Note: the PDK is modified. The flow below ran on IHP SG13G2 with a modified .lib file, in which the cells' delays, pin capacitances and power were randomly rescaled. The results are therefore not those of the original IHP SG13G2. The other PDK files (.lef, .gds, wire RC) are unchanged.

[config.mk]
export PLATFORM = ihp-sg13g2
export DESIGN_NAME = simd_gather_ctrl
export DESIGN_NICKNAME = d
export VERILOG_FILES = /design/src/rtl/simd_img_pkg.sv /design/src/rtl/simd_lane_addr_gen.sv /design/src/rtl/simd_gather_ctrl.sv
export SDC_FILE = /design/constraint.sdc
export NUM_CORES = 1
export LEC_CHECK = 0
export CORE_UTILIZATION = 55
export CTS_CLUSTER_SIZE = 7
export DETAILED_ROUTE_END_ITERATION = 8
export DONT_BUFFER_PORTS = 1
export GPL_TIMING_DRIVEN = 0
export LIB_FILES = /design/modified/sg13g2_stdcell_typ_1p20V_25C.lib
export PLACE_DENSITY = 0.8
export SLEW_MARGIN = 5
export SYNTH_ARGS = -nofsm -noshare
export SYNTH_HDL_FRONTEND = slang
export SYNTH_HIERARCHICAL = 1
export SYNTH_SLANG_ARGS = --single-unit
[constraint.sdc]
create_clock -name clk -period 3.7 [get_ports clk]
set_clock_uncertainty 0.15 [all_clocks]
set_input_delay 0.185 -clock clk [delete_from_list [all_inputs] [get_ports clk]]
set_output_delay 0.185 -clock clk [all_outputs]
set_load 0.05 [all_outputs]
[src/rtl/simd_img_pkg.sv]
// simd_img_pkg: image geometry, lane count and gather FSM type
// shared by the gather controller and the SIMD memory port.
package simd_img_pkg;

  localparam int IMG_W_DEF = 512;
  localparam int IMG_H_DEF = 512;
  localparam int N_DEF     = 4;

  typedef enum logic [1:0] {
    IDLE,
    ISSUE,
    WAIT,
    DONE
  } gather_state_t;

  function automatic int addr_w(input int w, input int h);
    return $clog2(w * h);
  endfunction

  function automatic int coord_w(input int v);
    return $clog2(v);
  endfunction

  // lane x must hold x0 + (N-1)*step without wrapping
  function automatic int lane_x_w(input int w, input int n);
    return $clog2(w) + $clog2(n) + 1;
  endfunction

endpackage

[src/rtl/simd_lane_addr_gen.sv]
// simd_lane_addr_gen: one lane's x, range check and linear address.
// SIMD_GATHER_CLAMP_EN clamps out-of-range x instead of masking the lane.
module simd_lane_addr_gen
  import simd_img_pkg::*;
#(
  parameter  int IMG_W     = IMG_W_DEF,
  parameter  int IMG_H     = IMG_H_DEF,
  parameter  int N         = N_DEF,
  parameter  int LANE      = 0,
  localparam int ADDR_BITS = addr_w(IMG_W, IMG_H),
  localparam int XW        = coord_w(IMG_W),
  localparam int YW        = coord_w(IMG_H),
  localparam int LW        = lane_x_w(IMG_W, N)
) (
  input  logic [XW-1:0]        x0,
  input  logic [YW-1:0]        y,
  input  logic [XW-1:0]        step,
  output logic [ADDR_BITS-1:0] addr,
  output logic                 mask
);

  localparam int X_MAX_I = IMG_W - 1;
  localparam int Y_MAX_I = IMG_H - 1;
  localparam logic [LW-1:0] X_MAX = X_MAX_I[LW-1:0];
  localparam logic [YW:0]   Y_MAX = Y_MAX_I[YW:0];
  localparam logic [LW-1:0] LANE_V = LANE[LW-1:0];

  logic [LW-1:0] x;
  logic [LW-1:0] xc;
  logic [YW:0]   yc;

  always_comb begin
    x    = LW'(x0) + LANE_V * LW'(step);
    yc   = {1'b0, y};
    xc   = x;
    mask = 1'b1;
    if (yc > Y_MAX) yc = Y_MAX;
    if (x > X_MAX) begin
`ifdef SIMD_GATHER_CLAMP_EN
      xc = X_MAX;
`else
      mask = 1'b0;
      xc   = '0;
`endif
    end
    addr = '0;
    if (mask)
      addr = ADDR_BITS'(yc) * ADDR_BITS'(IMG_W)
           + ADDR_BITS'(xc);
  end

endmodule

[src/rtl/simd_gather_ctrl.sv]
// simd_gather_ctrl: issues N lane reads per pixel group and gathers bytes.
// Build option SIMD_GATHER_CLAMP_EN selects edge clamping in the lanes.
module simd_gather_ctrl
  import simd_img_pkg::*;
#(
  parameter  int IMG_W     = IMG_W_DEF,
  parameter  int IMG_H     = IMG_H_DEF,
  parameter  int N         = N_DEF,
  localparam int ADDR_BITS = addr_w(IMG_W, IMG_H),
  localparam int XW        = coord_w(IMG_W),
  localparam int YW        = coord_w(IMG_H)
) (
  input  logic                        clk,
  input  logic                        rst,
  input  logic                        in_valid,
  output logic                        in_ready,
  input  logic [XW-1:0]               in_x0,
  input  logic [YW-1:0]               in_y,
  input  logic [XW-1:0]               in_step,
  output logic [N-1:0]                rd_req,
  output logic [N-1:0][ADDR_BITS-1:0] rd_addr,
  input  logic [N-1:0]                rd_valid,
  input  logic [N-1:0][7:0]           rd_data,
  output logic                        out_valid,
  input  logic                        out_ready,
  output logic [N-1:0][7:0]           out_data,
  output logic [N-1:0]                out_mask
);

  gather_state_t state, state_n;

  logic [N-1:0][ADDR_BITS-1:0] lane_addr;
  logic [N-1:0]                lane_mask;
  logic [N-1:0][ADDR_BITS-1:0] addr_n;
  logic [N-1:0]                mask_n;
  logic [N-1:0]                done_q, done_n;
  logic [N-1:0][7:0]           data_n;

  for (genvar i = 0; i < N; i++) begin : g_lane
    simd_lane_addr_gen #(
      .IMG_W (IMG_W),
      .IMG_H (IMG_H),
      .N     (N),
      .LANE  (i)
    ) u_lane (
      .x0   (in_x0),
      .y    (in_y),
      .step (in_step),
      .addr (lane_addr[i]),
      .mask (lane_mask[i])
    );
  end

  always_comb begin
    state_n = state;
    addr_n  = rd_addr;
    mask_n  = out_mask;
    done_n  = done_q;
    data_n  = out_data;
    unique case (state)
      IDLE: begin
        if (in_valid) begin
          state_n = ISSUE;
          addr_n  = lane_addr;
          mask_n  = lane_mask;
          done_n  = ~lane_mask;
          data_n  = '0;
        end
      end
      ISSUE: state_n = WAIT;
      WAIT: begin
        // first completion per lane wins; repeats are dropped
        for (int i = 0; i < N; i++) begin
          if (rd_valid[i] && !done_q[i]) begin
            data_n[i] = rd_data[i];
            done_n[i] = 1'b1;
          end
        end
        if (&done_n) state_n = DONE;
      end
      DONE: begin
        if (out_ready) state_n = IDLE;
      end
      default: state_n = IDLE;
    endcase
  end

  always_ff @(posedge clk or posedge rst) begin
    if (rst) begin
      state     <= IDLE;
      in_ready  <= 1'b1;
      out_valid <= 1'b0;
      rd_req    <= '0;
      rd_addr   <= '0;
      out_mask  <= '0;
      out_data  <= '0;
      done_q    <= '0;
    end else begin
      state     <= state_n;
      in_ready  <= (state_n == IDLE);
      out_valid <= (state_n == DONE);
      rd_req    <= (state_n == ISSUE) ? mask_n : '0;
      rd_addr   <= addr_n;
      out_mask  <= mask_n;
      out_data  <= data_n;
      done_q    <= done_n;
    end
  end

endmodule

[ihp-sg13g2_excerpts/config.mk]
# Excerpt of ihp-sg13g2/config.mk
# The design's config.mk overrides what is set with ?=.
export DONT_USE_CELLS += \
sg13g2_lgcp_1 \
sg13g2_sighold \
sg13g2_slgcp_1 \
sg13g2_dfrbp_2
export MIN_ROUTING_LAYER    ?= Metal2
export MAX_ROUTING_LAYER    ?= Metal5
[ihp-sg13g2_excerpts/tech.lef]
# Excerpt of ihp-sg13g2/lef/sg13g2_tech.lef
LAYER Metal2
  TYPE ROUTING ;
  DIRECTION VERTICAL ;
  PITCH 0.48 ;
  WIDTH 0.20 ;
END Metal2
LAYER Metal3
  TYPE ROUTING ;
  DIRECTION HORIZONTAL ;
  PITCH 0.42 ;
  WIDTH 0.20 ;
END Metal3
LAYER Metal4
  TYPE ROUTING ;
  DIRECTION VERTICAL ;
  PITCH 0.48 ;
  WIDTH 0.20 ;
END Metal4
LAYER Metal5
  TYPE ROUTING ;
  DIRECTION HORIZONTAL ;
  PITCH 0.42 ;
  WIDTH 0.20 ;
END Metal5
# Excerpt of ihp-sg13g2/lef/sg13g2_stdcell.lef
SITE CoreSite
  CLASS CORE ;
  SIZE 0.48 BY 3.78 ;
END CoreSite
[ihp-sg13g2_excerpts/setRC.tcl]
# Excerpt of ihp-sg13g2/setRC.tcl
# Resistance in kohm and capacitance in pF, per um of wire. Final timing uses extracted values instead.
set_layer_rc -layer Metal2 -resistance 2.53519E-03 -capacitance 1.69121E-04
set_layer_rc -layer Metal3 -resistance 1.54329E-03 -capacitance 1.82832E-04
set_layer_rc -layer Metal4 -resistance 6.31424E-04 -capacitance 1.66454E-04
set_layer_rc -layer Metal5 -resistance 6.84051E-04 -capacitance 8.57431E-05
set_wire_rc -signal -resistance 2.07259E-03 -capacitance 1.73072E-04
set_wire_rc -clock -resistance 2.48603E-03 -capacitance 1.44812E-04
[ihp-sg13g2_excerpts/modified/cells.lib]
/* modified .lib (not the original values) */
/* An excerpt, not the whole library; the values are the modified ones that the flow read. Cells:
   for some kinds of gate, the type with the most total area after synthesis. Some cells of the
   worst setup path after layout are included. Some of that path's arcs have their delay table, with
   only the index points near the path's slews and loads. Of an arc's conditions, only those that
   set its delay on the path are kept. Further tables are examples, with their first few index
   points only. Other cells, attributes and tables are omitted. */
/* /design/modified/sg13g2_stdcell_typ_1p20V_25C.lib (modified) */
library (sg13g2_stdcell_typ_1p20V_25C) {
  delay_model : table_lookup;
  capacitive_load_unit (1,pf);
  leakage_power_unit : "1pW";
  time_unit : "1ns";
  voltage_unit : "1V";
  nom_voltage : 1.2;
  power_lut_template (POWER_7x7ds1) {
    variable_1 : input_transition_time;
    variable_2 : total_output_net_capacitance;
  }
  lu_table_template (TIMING_DELAY_7x7ds1) {
    variable_1 : input_net_transition;
    variable_2 : total_output_net_capacitance;
  }
  power_lut_template (passive_POWER_7x1ds1) {
    variable_1 : input_transition_time;
  }
  cell (sg13g2_a21o_1) {
    area : 12.7008;
    cell_leakage_power : 349.834;
    pin (X) {
      direction : "output";
      function : "((A1*A2)+B1)";
      max_capacitance : 0.3;
    }
    pin (A1) {
      direction : "input";
      capacitance : 0.00296216;
    }
    pin (A2) {
      direction : "input";
      capacitance : 0.00306;
    }
    pin (B1) {
      direction : "input";
      capacitance : 0.00286848;
    }
  }
  cell (sg13g2_a22oi_1) {
    area : 10.8486;
    pin (Y) {
      direction : "output";
      function : "!((A1*A2)+(B1*B2))";
      max_capacitance : 0.3;
      timing () {
        related_pin : "A2";
        timing_sense : negative_unate;
        timing_type : combinational;
        when : "(A1 * B1)";
        cell_fall (TIMING_DELAY_7x7ds1) {
          index_1 ("0.0186, 0.0966");
          index_2 ("0.001, 0.0234, 0.039");
          values ( \
            "0.0445117, 0.131884, 0.190952", \
            "0.0722854, 0.166229, 0.225667" \
          );
        }
      }
    }
    pin (A1) {
      direction : "input";
      capacitance : 0.00338293;
    }
    pin (A2) {
      direction : "input";
      capacitance : 0.0033743;
    }
    pin (B1) {
      direction : "input";
      capacitance : 0.00331128;
    }
    pin (B2) {
      direction : "input";
      capacitance : 0.00328678;
    }
  }
  cell (sg13g2_and2_1) {
    area : 9.072;
    cell_leakage_power : 207.791;
    pin (X) {
      direction : "output";
      function : "(A*B)";
      max_capacitance : 0.3;
      timing () {
        related_pin : "B";
        timing_sense : positive_unate;
        timing_type : combinational;
        cell_fall (TIMING_DELAY_7x7ds1) {
          index_1 ("0.0966, 0.174, 0.3294");
          index_2 ("0.001, 0.0234, 0.039");
          values ( \
            "0.104182, 0.165868, 0.203529", \
            "0.129322, 0.192451, 0.23024", \
            "0.165007, 0.231857, 0.269642" \
          );
        }
      }
    }
    pin (A) {
      direction : "input";
      capacitance : 0.00358501;
    }
    pin (B) {
      direction : "input";
      capacitance : 0.00357593;
    }
  }
  cell (sg13g2_buf_1) {
    area : 7.2576;
    pin (X) {
      direction : "output";
      function : "A";
      max_capacitance : 0.3;
      timing () {
        related_pin : "A";
        timing_sense : positive_unate;
        timing_type : combinational;
        cell_rise (TIMING_DELAY_7x7ds1) {
          index_1 ("0.0186, 0.0966");
          index_2 ("0.0234, 0.039, 0.0648");
          values ( \
            "0.136072, 0.187491, 0.272366", \
            "0.176089, 0.227592, 0.312334" \
          );
        }
      }
    }
    pin (A) {
      direction : "input";
      capacitance : 0.00224076;
    }
  }
  cell (sg13g2_buf_16) {
    area : 45.36;
    cell_leakage_power : 1925.69;
    pin (X) {
      direction : "output";
      function : "A";
      max_capacitance : 4.8;
    }
    pin (A) {
      direction : "input";
      capacitance : 0.0168794;
    }
  }
  cell (sg13g2_dfrbpq_1) {
    area : 48.9888;
    cell_leakage_power : 939.349;
    pin (Q) {
      direction : "output";
      function : "IQ";
      max_capacitance : 0.3;
      timing () {
        related_pin : "CLK";
        timing_sense : non_unate;
        timing_type : rising_edge;
        cell_rise (TIMING_DELAY_7x7ds1) {
          index_1 ("0.0186, 0.0966, 0.174");
          index_2 ("0.001, 0.0234");
          values ( \
            "0.107855, 0.152874", \
            "0.133779, 0.179194", \
            "0.151491, 0.196822" \
          );
        }
      }
    }
    pin (CLK) {
      direction : "input";
      capacitance : 0.00332362;
      internal_power () {
        rise_power (passive_POWER_7x1ds1) {
          index_1 ("0.0186, 0.0966");
          values ( \
            "0.00784323, 0.00756895" \
          );
        }
      }
    }
    pin (D) {
      direction : "input";
      capacitance : 0.00170354;
    }
    pin (RESET_B) {
      direction : "input";
      capacitance : 0.00610399;
    }
    ff (IQ,IQN) {
      clear : "RESET_B'";
      clocked_on : "CLK";
      next_state : "D";
    }
  }
  cell (sg13g2_inv_1) {
    area : 5.4432;
    cell_leakage_power : 115.296;
    pin (Y) {
      direction : "output";
      function : "!(A)";
      max_capacitance : 0.3;
      timing () {
        related_pin : "A";
        timing_sense : negative_unate;
        timing_type : combinational;
        cell_rise (TIMING_DELAY_7x7ds1) {
          index_1 ("0.0186, 0.0966");
          index_2 ("0.001, 0.0234");
          values ( \
            "0.0273511, 0.112913", \
            "0.0529784, 0.169414" \
          );
        }
      }
    }
    pin (A) {
      direction : "input";
      capacitance : 0.00361299;
    }
  }
  cell (sg13g2_mux2_1) {
    area : 18.144;
    cell_leakage_power : 335.021;
    pin (X) {
      direction : "output";
      function : "(!S*A0)+(S*A1)";
      max_capacitance : 0.3;
      timing () {
        related_pin : "A0";
        timing_sense : positive_unate;
        timing_type : combinational;
        cell_rise (TIMING_DELAY_7x7ds1) {
          index_1 ("0.0186, 0.0966");
          index_2 ("0.001, 0.0234, 0.039");
          values ( \
            "0.074652, 0.141382, 0.183326", \
            "0.108209, 0.175254, 0.217289" \
          );
        }
      }
      internal_power () {
        related_pin : "S";
        rise_power (POWER_7x7ds1) {
          index_1 ("0.0186, 0.0966, 0.174");
          index_2 ("0.001, 0.0234");
          values ( \
            "0.00744295, 0.00775504", \
            "0.00736805, 0.00766432", \
            "0.00734247, 0.00758068" \
          );
        }
      }
    }
    pin (A0) {
      direction : "input";
      capacitance : 0.00408741;
    }
    pin (A1) {
      direction : "input";
      capacitance : 0.00424038;
    }
    pin (S) {
      direction : "input";
      capacitance : 0.00742396;
    }
  }
  cell (sg13g2_nand2_1) {
    area : 7.2576;
    cell_leakage_power : 172.241;
    pin (Y) {
      direction : "output";
      function : "!(A*B)";
      max_capacitance : 0.3;
      timing () {
        related_pin : "A";
        timing_sense : negative_unate;
        timing_type : combinational;
        cell_rise (TIMING_DELAY_7x7ds1) {
          index_1 ("0.0186, 0.0966");
          index_2 ("0.001, 0.0234, 0.039");
          values ( \
            "0.0286247, 0.109444, 0.163921", \
            "0.0550691, 0.163186, 0.219607" \
          );
        }
      }
    }
    pin (A) {
      direction : "input";
      capacitance : 0.00412688;
    }
    pin (B) {
      direction : "input";
      capacitance : 0.00425871;
    }
  }
  cell (sg13g2_nor2_1) {
    area : 7.2576;
    cell_leakage_power : 203.992;
    pin (Y) {
      direction : "output";
      function : "!(A+B)";
      max_capacitance : 0.3;
    }
    pin (A) {
      direction : "input";
      capacitance : 0.00343597;
    }
    pin (B) {
      direction : "input";
      capacitance : 0.00329854;
    }
  }
  cell (sg13g2_nor4_2) {
    area : 21.7728;
    pin (Y) {
      direction : "output";
      function : "!(A+B+C+D)";
      max_capacitance : 0.6;
      timing () {
        related_pin : "A";
        timing_sense : negative_unate;
        timing_type : combinational;
        cell_rise (TIMING_DELAY_7x7ds1) {
          index_1 ("0.0186, 0.0966");
          index_2 ("0.001, 0.0468, 0.078");
          values ( \
            "0.10342, 0.359086, 0.530559", \
            "0.127094, 0.383272, 0.555361" \
          );
        }
      }
    }
    pin (A) {
      direction : "input";
      capacitance : 0.00650753;
    }
    pin (B) {
      direction : "input";
      capacitance : 0.00646039;
    }
    pin (C) {
      direction : "input";
      capacitance : 0.00640943;
    }
    pin (D) {
      direction : "input";
      capacitance : 0.00625339;
    }
  }
  cell (sg13g2_o21ai_1) {
    area : 9.072;
    cell_leakage_power : 311.534;
    pin (Y) {
      direction : "output";
      function : "!((A1+A2)*B1)";
      max_capacitance : 0.3;
      timing () {
        related_pin : "A1";
        timing_sense : negative_unate;
        timing_type : combinational;
        cell_rise (TIMING_DELAY_7x7ds1) {
          index_1 ("0.0186, 0.0966, 0.174");
          index_2 ("0.001, 0.0234, 0.039");
          values ( \
            "0.0741941, 0.248226, 0.367392", \
            "0.105837, 0.284196, 0.403676", \
            "0.126411, 0.314979, 0.434897" \
          );
        }
      }
    }
    pin (A1) {
      direction : "input";
      capacitance : 0.00498989;
    }
    pin (A2) {
      direction : "input";
      capacitance : 0.00494409;
    }
    pin (B1) {
      direction : "input";
      capacitance : 0.00475025;
    }
  }
  cell (sg13g2_or2_1) {
    area : 9.072;
    cell_leakage_power : 176.938;
    pin (X) {
      direction : "output";
      function : "(A+B)";
      max_capacitance : 0.3;
      timing () {
        related_pin : "A";
        timing_sense : positive_unate;
        timing_type : combinational;
        cell_rise (TIMING_DELAY_7x7ds1) {
          index_1 ("0.0186, 0.0966");
          index_2 ("0.001, 0.0234");
          values ( \
            "0.0445297, 0.0966494", \
            "0.073889, 0.126422" \
          );
        }
      }
    }
    pin (A) {
      direction : "input";
      capacitance : 0.00313531;
    }
    pin (B) {
      direction : "input";
      capacitance : 0.00291734;
    }
  }
  cell (sg13g2_tiehi) {
    area : 7.2576;
    cell_leakage_power : 87.6798;
    pin (L_HI) {
      direction : "output";
      function : "1";
    }
  }
  cell (sg13g2_xnor2_1) {
    area : 14.5152;
    cell_leakage_power : 319.418;
    pin (Y) {
      direction : "output";
      function : "!(A^B)";
      max_capacitance : 0.3;
      timing () {
        related_pin : "A";
        timing_sense : non_unate;
        timing_type : combinational;
        cell_rise (TIMING_DELAY_7x7ds1) {
          index_1 ("0.0186, 0.0966, 0.174");
          index_2 ("0.001, 0.0234");
          values ( \
            "0.0380773, 0.13049", \
            "0.0573565, 0.153008", \
            "0.069333, 0.172457" \
          );
        }
      }
      internal_power () {
        related_pin : "B";
        rise_power (POWER_7x7ds1) {
          index_1 ("0.0186, 0.0966");
          index_2 ("0.001, 0.0234");
          values ( \
            "0.00604554, 0.00602042", \
            "0.00578928, 0.00590909" \
          );
        }
      }
    }
    pin (A) {
      direction : "input";
      capacitance : 0.00826403;
    }
    pin (B) {
      direction : "input";
      capacitance : 0.00747982;
    }
  }
}
(results with the modified .lib)
### Use of the excerpt's cells after synthesis

Cells by type
* dfrbpq_1: number 120, area 5878.7 sq um
* mux2_1: number 82, area 1487.8 sq um
* xnor2_1: number 37, area 537.1 sq um
* and2_1: number 48, area 435.5 sq um
* a21o_1: number 34, area 431.8 sq um
* buf_16: number 9, area 408.2 sq um
* o21ai_1: number 38, area 344.7 sq um
* nor2_1: number 44, area 319.3 sq um
* a22oi_1: number 20, area 217.0 sq um
* inv_1: number 39, area 212.3 sq um
* nand2_1: number 26, area 188.7 sq um
* buf_1: number 19, area 137.9 sq um
* nor4_2: number 2, area 43.5 sq um
* or2_1: number 4, area 36.3 sq um
* tiehi: number 1, area 7.3 sq um
* types not in the excerpt (22): number 178, area 2151.9 sq um
* all cells: number 701, area 12837.9 sq um

### Worst setup path after layout, arc by arc

Loads are pin plus wire capacitance. Wire resistance can move a delay away from a plain table lookup.

* path type: input to register
* arrival at the input port: 0.1850 ns

Arcs
* dlygate4sd3_1: pins A->X, edge in and out fall->fall, wire delay to the input 0.0003 ns, input transition 0.0007 ns, load 0.0396 pF, arc delay 0.5522 ns, arrival at the output 0.7375 ns
* buf_4: pins A->X, edge in and out fall->fall, wire delay to the input 0.0005 ns, input transition 0.1687 ns, load 0.0138 pF, arc delay 0.1558 ns, arrival at the output 0.8938 ns
* buf_1: pins A->X, edge in and out fall->fall, wire delay to the input 0.0000 ns, input transition 0.0368 ns, load 0.0381 pF, arc delay 0.1752 ns, arrival at the output 1.0690 ns
* and2_1: pins B->X, edge in and out fall->fall, wire delay to the input 0.0004 ns, input transition 0.1450 ns, load 0.0038 pF, arc delay 0.1278 ns, arrival at the output 1.1972 ns
* a221oi_1: pins A2->Y, edge in and out fall->rise, wire delay to the input 0.0000 ns, input transition 0.0284 ns, load 0.0100 pF, arc delay 0.1867 ns, arrival at the output 1.3839 ns
* nor2_1: pins B->Y, edge in and out rise->fall, wire delay to the input 0.0002 ns, input transition 0.1812 ns, load 0.0157 pF, arc delay 0.1131 ns, arrival at the output 1.4971 ns
* nor4_2: pins A->Y, edge in and out fall->rise, wire delay to the input 0.0002 ns, input transition 0.0840 ns, load 0.0201 pF, arc delay 0.2299 ns, arrival at the output 1.7272 ns
* nor2_2: pins A->Y, edge in and out rise->fall, wire delay to the input 0.0004 ns, input transition 0.2088 ns, load 0.0168 pF, arc delay 0.1030 ns, arrival at the output 1.8306 ns
* a21oi_2: pins A1->Y, edge in and out fall->rise, wire delay to the input 0.0002 ns, input transition 0.0680 ns, load 0.0639 pF, arc delay 0.2280 ns, arrival at the output 2.0588 ns
* buf_8: pins A->X, edge in and out rise->rise, wire delay to the input 0.0015 ns, input transition 0.2592 ns, load 0.0092 pF, arc delay 0.1666 ns, arrival at the output 2.2269 ns
* buf_1: pins A->X, edge in and out rise->rise, wire delay to the input 0.0000 ns, input transition 0.0356 ns, load 0.0617 pF, arc delay 0.2701 ns, arrival at the output 2.4971 ns
* a21o_1: pins A1->X, edge in and out rise->rise, wire delay to the input 0.0002 ns, input transition 0.3013 ns, load 0.0046 pF, arc delay 0.1696 ns, arrival at the output 2.6668 ns
* a22oi_1: pins A2->Y, edge in and out rise->fall, wire delay to the input 0.0000 ns, input transition 0.0376 ns, load 0.0026 pF, arc delay 0.0578 ns, arrival at the output 2.7247 ns
* dlygate4sd3_1: pins A->X, edge in and out fall->fall, wire delay to the input 0.0000 ns, input transition 0.0729 ns, load 0.0044 pF, arc delay 0.4728 ns, arrival at the output 3.1975 ns

* data arrival time: 3.1975 ns
* required time: 3.9047 ns
* slack: 0.7072 ns

(results with the modified .lib)
==> results_dict.tcl <==
set metrics [dict create \
    yosys.cell_types.count 37 \
    grt_overflow 0 \
    final_common_cell "dfrbpq_1" \
    first_pass_iters 5 \
    critPathKind "in2reg" \
    n_fill_cell 920 \
    ant_nets 0 \
    routed_via_density 6.80 \
    holdCritPathClass "in2reg" \
    cts.sinks 120 \
    grt_pass1_vias 5911 \
    hold_violations 0 \
    relSlewSlack 0.795 \
    ys_seq_area_frac 0.458 \
    grt_use_metal2 0.327 \
    route.vias.total 6122 \
    dp_cells 750 \
    path_clk_slew_ns 0.03 \
    grt_setup_unrepaired "false" \
    path_max_fanout 8 \
    powerDensity_nw_per_um2 383 \
    drv_fanout 1 \
    final_max_slew_viol_count 0 \
    num-nets-final 961 \
    drt_iter0_drc 492 \
    cts_hold_buf 93 \
    multi_input_area_um2 5710 \
    worst_ep_required_time_ns 3.90 \
    die-area_um2 35300 \
    ir_drop_v 0.00386 \
    drv_cap 0 \
    cp-start-kind "input pin" \
    period_needed_ns 2.99 \
    cts_root_buffer "buf_8" \
    post-place-ws_ns 1.31 \
    io_buffers 0 \
    taps 0 \
    clock_path_buffers 3 \
    antenna_cells 0 \
    seq_area_um2 5880 \
    die_h_um 188 \
    clock_latency_ns 0.44 \
    tightest_slew_ns 0.514 \
    synth_nets 768 \
    avgSynthCellArea_um2 18.3 \
    grtUsagemetal3 0.166 \
    syn-instance-count 701 \
    layout_common_cells "dfrbpq_1 (120), dlygate4sd3_1 (93), mux2_1 (82)" \
    drc 0 \
    htree_levels 5 \
    initial_core_util 0.558 \
    cp.arrival_ns 3.20 \
    synth-seq-cells 120 \
    syn-cell-area_um2 12800 \
    grtUsagemetal4 0.00151 \
    cts_tree "done" \
    violations "fanout limit" \
    cts_setup_buffers 0 \
    antenna_found_initial 0 \
    dp_hpwl_um 21400 \
    status "finished, violations left" \
    route.final.wire_length_um 31600 \
    grt_max_degree 17 \
    layout.cells.non_filler 900 \
    die_w_um 188 \
    setup_viol 0 \
    p_leak_nw 924 \
    fin_tns_setup_ns 0 \
    gp_routability_congestion 0.571 \
    finalCritPeriodShare 0.809 \
    grt_pass1_wl_um 47600 \
    rows 40 \
    postCtsResizedCells 0 \
    track_usage 0.119 \
    endpoint_kind "register" \
    syn_to_final_growth_pct 26.7 \
    yosysWarningCount 7 \
    drive_above_1_share 0.113 \
    top_usage_layer "Metal2" \
    max_freq_mhz 334 \
    wl_per_cell_um 35.1 \
    synth-main-ff-cell "dfrbpq_1" \
    core_area_um2 23000 \
    whs_ns 0.0112 \
    fin_ws_ns 0.707 \
    ioPinCount 181 \
    cts_buffers 49 \
]
-- state kept, by name, summed over array words and instances (netlist names) --
name / flops
rd_addr: 72
out_data: 32
done_q: 4
out_mask: 4
rd_req: 4
state: 2
in_ready: 1
out_valid: 1
-- per-layer routing --
layer | routed length (µm) | vias up | share of wire
Metal1 | - | 2893 | -
Metal2 | 17500 | 2966 | 0.55
Metal3 | 12600 | 257 | 0.40
Metal4 | 1420 | 6 | 0.045
Metal5 | 29 | - | 0.00092
-- cell type report --
| cell class | count | share of cell area |
|---|---|---|
| tie cells | 1 | 0.000446 |
| clock inverters | 8 | 0.00268 |
| inverters | 40 | 0.0137 |
| clock buffers | 49 | 0.0925 |
| flip-flops and latches | 120 | 0.362 |
| repair buffers | 142 | 0.115 |
| plain buffers | 56 | 0.0625 |
| multi-input cells | 484 | 0.351 |
-- critical path, cell delays in order --
cell and delay, ns:
dlygate4sd3_1 0.55, buf_4 0.16, buf_1 0.18, and2_1 0.13
a221oi_1 0.19, nor2_1 0.11, nor4_2 0.23, nor2_2 0.10
a21oi_2 0.23, buf_8 0.17, buf_1 0.27, a21o_1 0.17
a22oi_1 0.06, dlygate4sd3_1 0.47
-- path summary, 6_finish.rpt --
path	startpoint	endpoint	slack [ns]	cells after the start
max reg2reg	state[1]	out_data[19]	1.42	8
min in group asynchronous	rst	state[0]	0.09	2
min	in_x0[5]	rd_addr[42]	0.01	6
min reg2reg	done_q[2]	done_q[2]	0.13	2
max	in_step[0]	done_q[3]	0.71	14
max in group asynchronous	rst	rd_addr[35]	2.48	4
-- through the flow --
step,cell area (µm²),utilization,power (mW)
4_1_cts,16300,0.707,6.21
3_5_place_dp,13200,0.574,3.89
2_1_floorplan,12800,-,3.57
6_report,16300,0.707,6.23
5_1_grt,16300,0.707,6.44
3_3_place_gp,12800,0.558,3.81
-- where the power goes --
| part | switching, mW | internal (mW) | total [mW] |
|---|---|---|---|
| Combinational | 0.541 | 0.703 | 1.24 |
| Clock | 0.546 | 1.61 | 2.15 |
| Sequential | 1.07 | 1.76 | 2.83 |
-- synthesized netlist by cell type (3+ instances only) --
| cell | number | share of area |
|---|---|---|
| nor2_1 | 44 | 0.025 |
| xnor2_1 | 37 | 0.042 |
| nor2b_1 | 9 | 0.0064 |
| a21o_1 | 34 | 0.034 |
| nor2_2 | 3 | 0.0025 |
| buf_8 | 10 | 0.018 |
| a22oi_1 | 20 | 0.017 |
| nand3b_1 | 5 | 0.0049 |
| or2_1 | 4 | 0.0028 |
| buf_4 | 13 | 0.015 |
| nor3_1 | 17 | 0.012 |
| nand2_1 | 26 | 0.015 |
| nor4_1 | 5 | 0.0042 |
| dfrbpq_1 | 120 | 0.46 |
| nand3_1 | 15 | 0.011 |
| a21oi_2 | 4 | 0.0045 |
| buf_1 | 19 | 0.011 |
| a221oi_1 | 9 | 0.010 |
| xor2_1 | 11 | 0.012 |
| nand2b_1 | 9 | 0.0064 |
| and2_1 | 48 | 0.034 |
| and3_1 | 29 | 0.029 |
| buf_2 | 5 | 0.0035 |
| a21oi_1 | 22 | 0.016 |
| buf_16 | 9 | 0.032 |
| nor2b_2 | 4 | 0.0040 |
| inv_1 | 39 | 0.017 |
| mux2_1 | 82 | 0.12 |
| o21ai_1 | 38 | 0.027 |
-- kinds of logic after synthesis --
family,count (synthesis),synth area share
xor gates and xnor gates,48,0.0543
AOI/OAI and AO/OA,127,0.108
other,1,0.000565
buffers and inverters,96,0.0965
DFF,120,0.458
muxes,82,0.116
and+or+nand+nor,227,0.167
No activity file was read; power rests on OpenSTA's default activity.
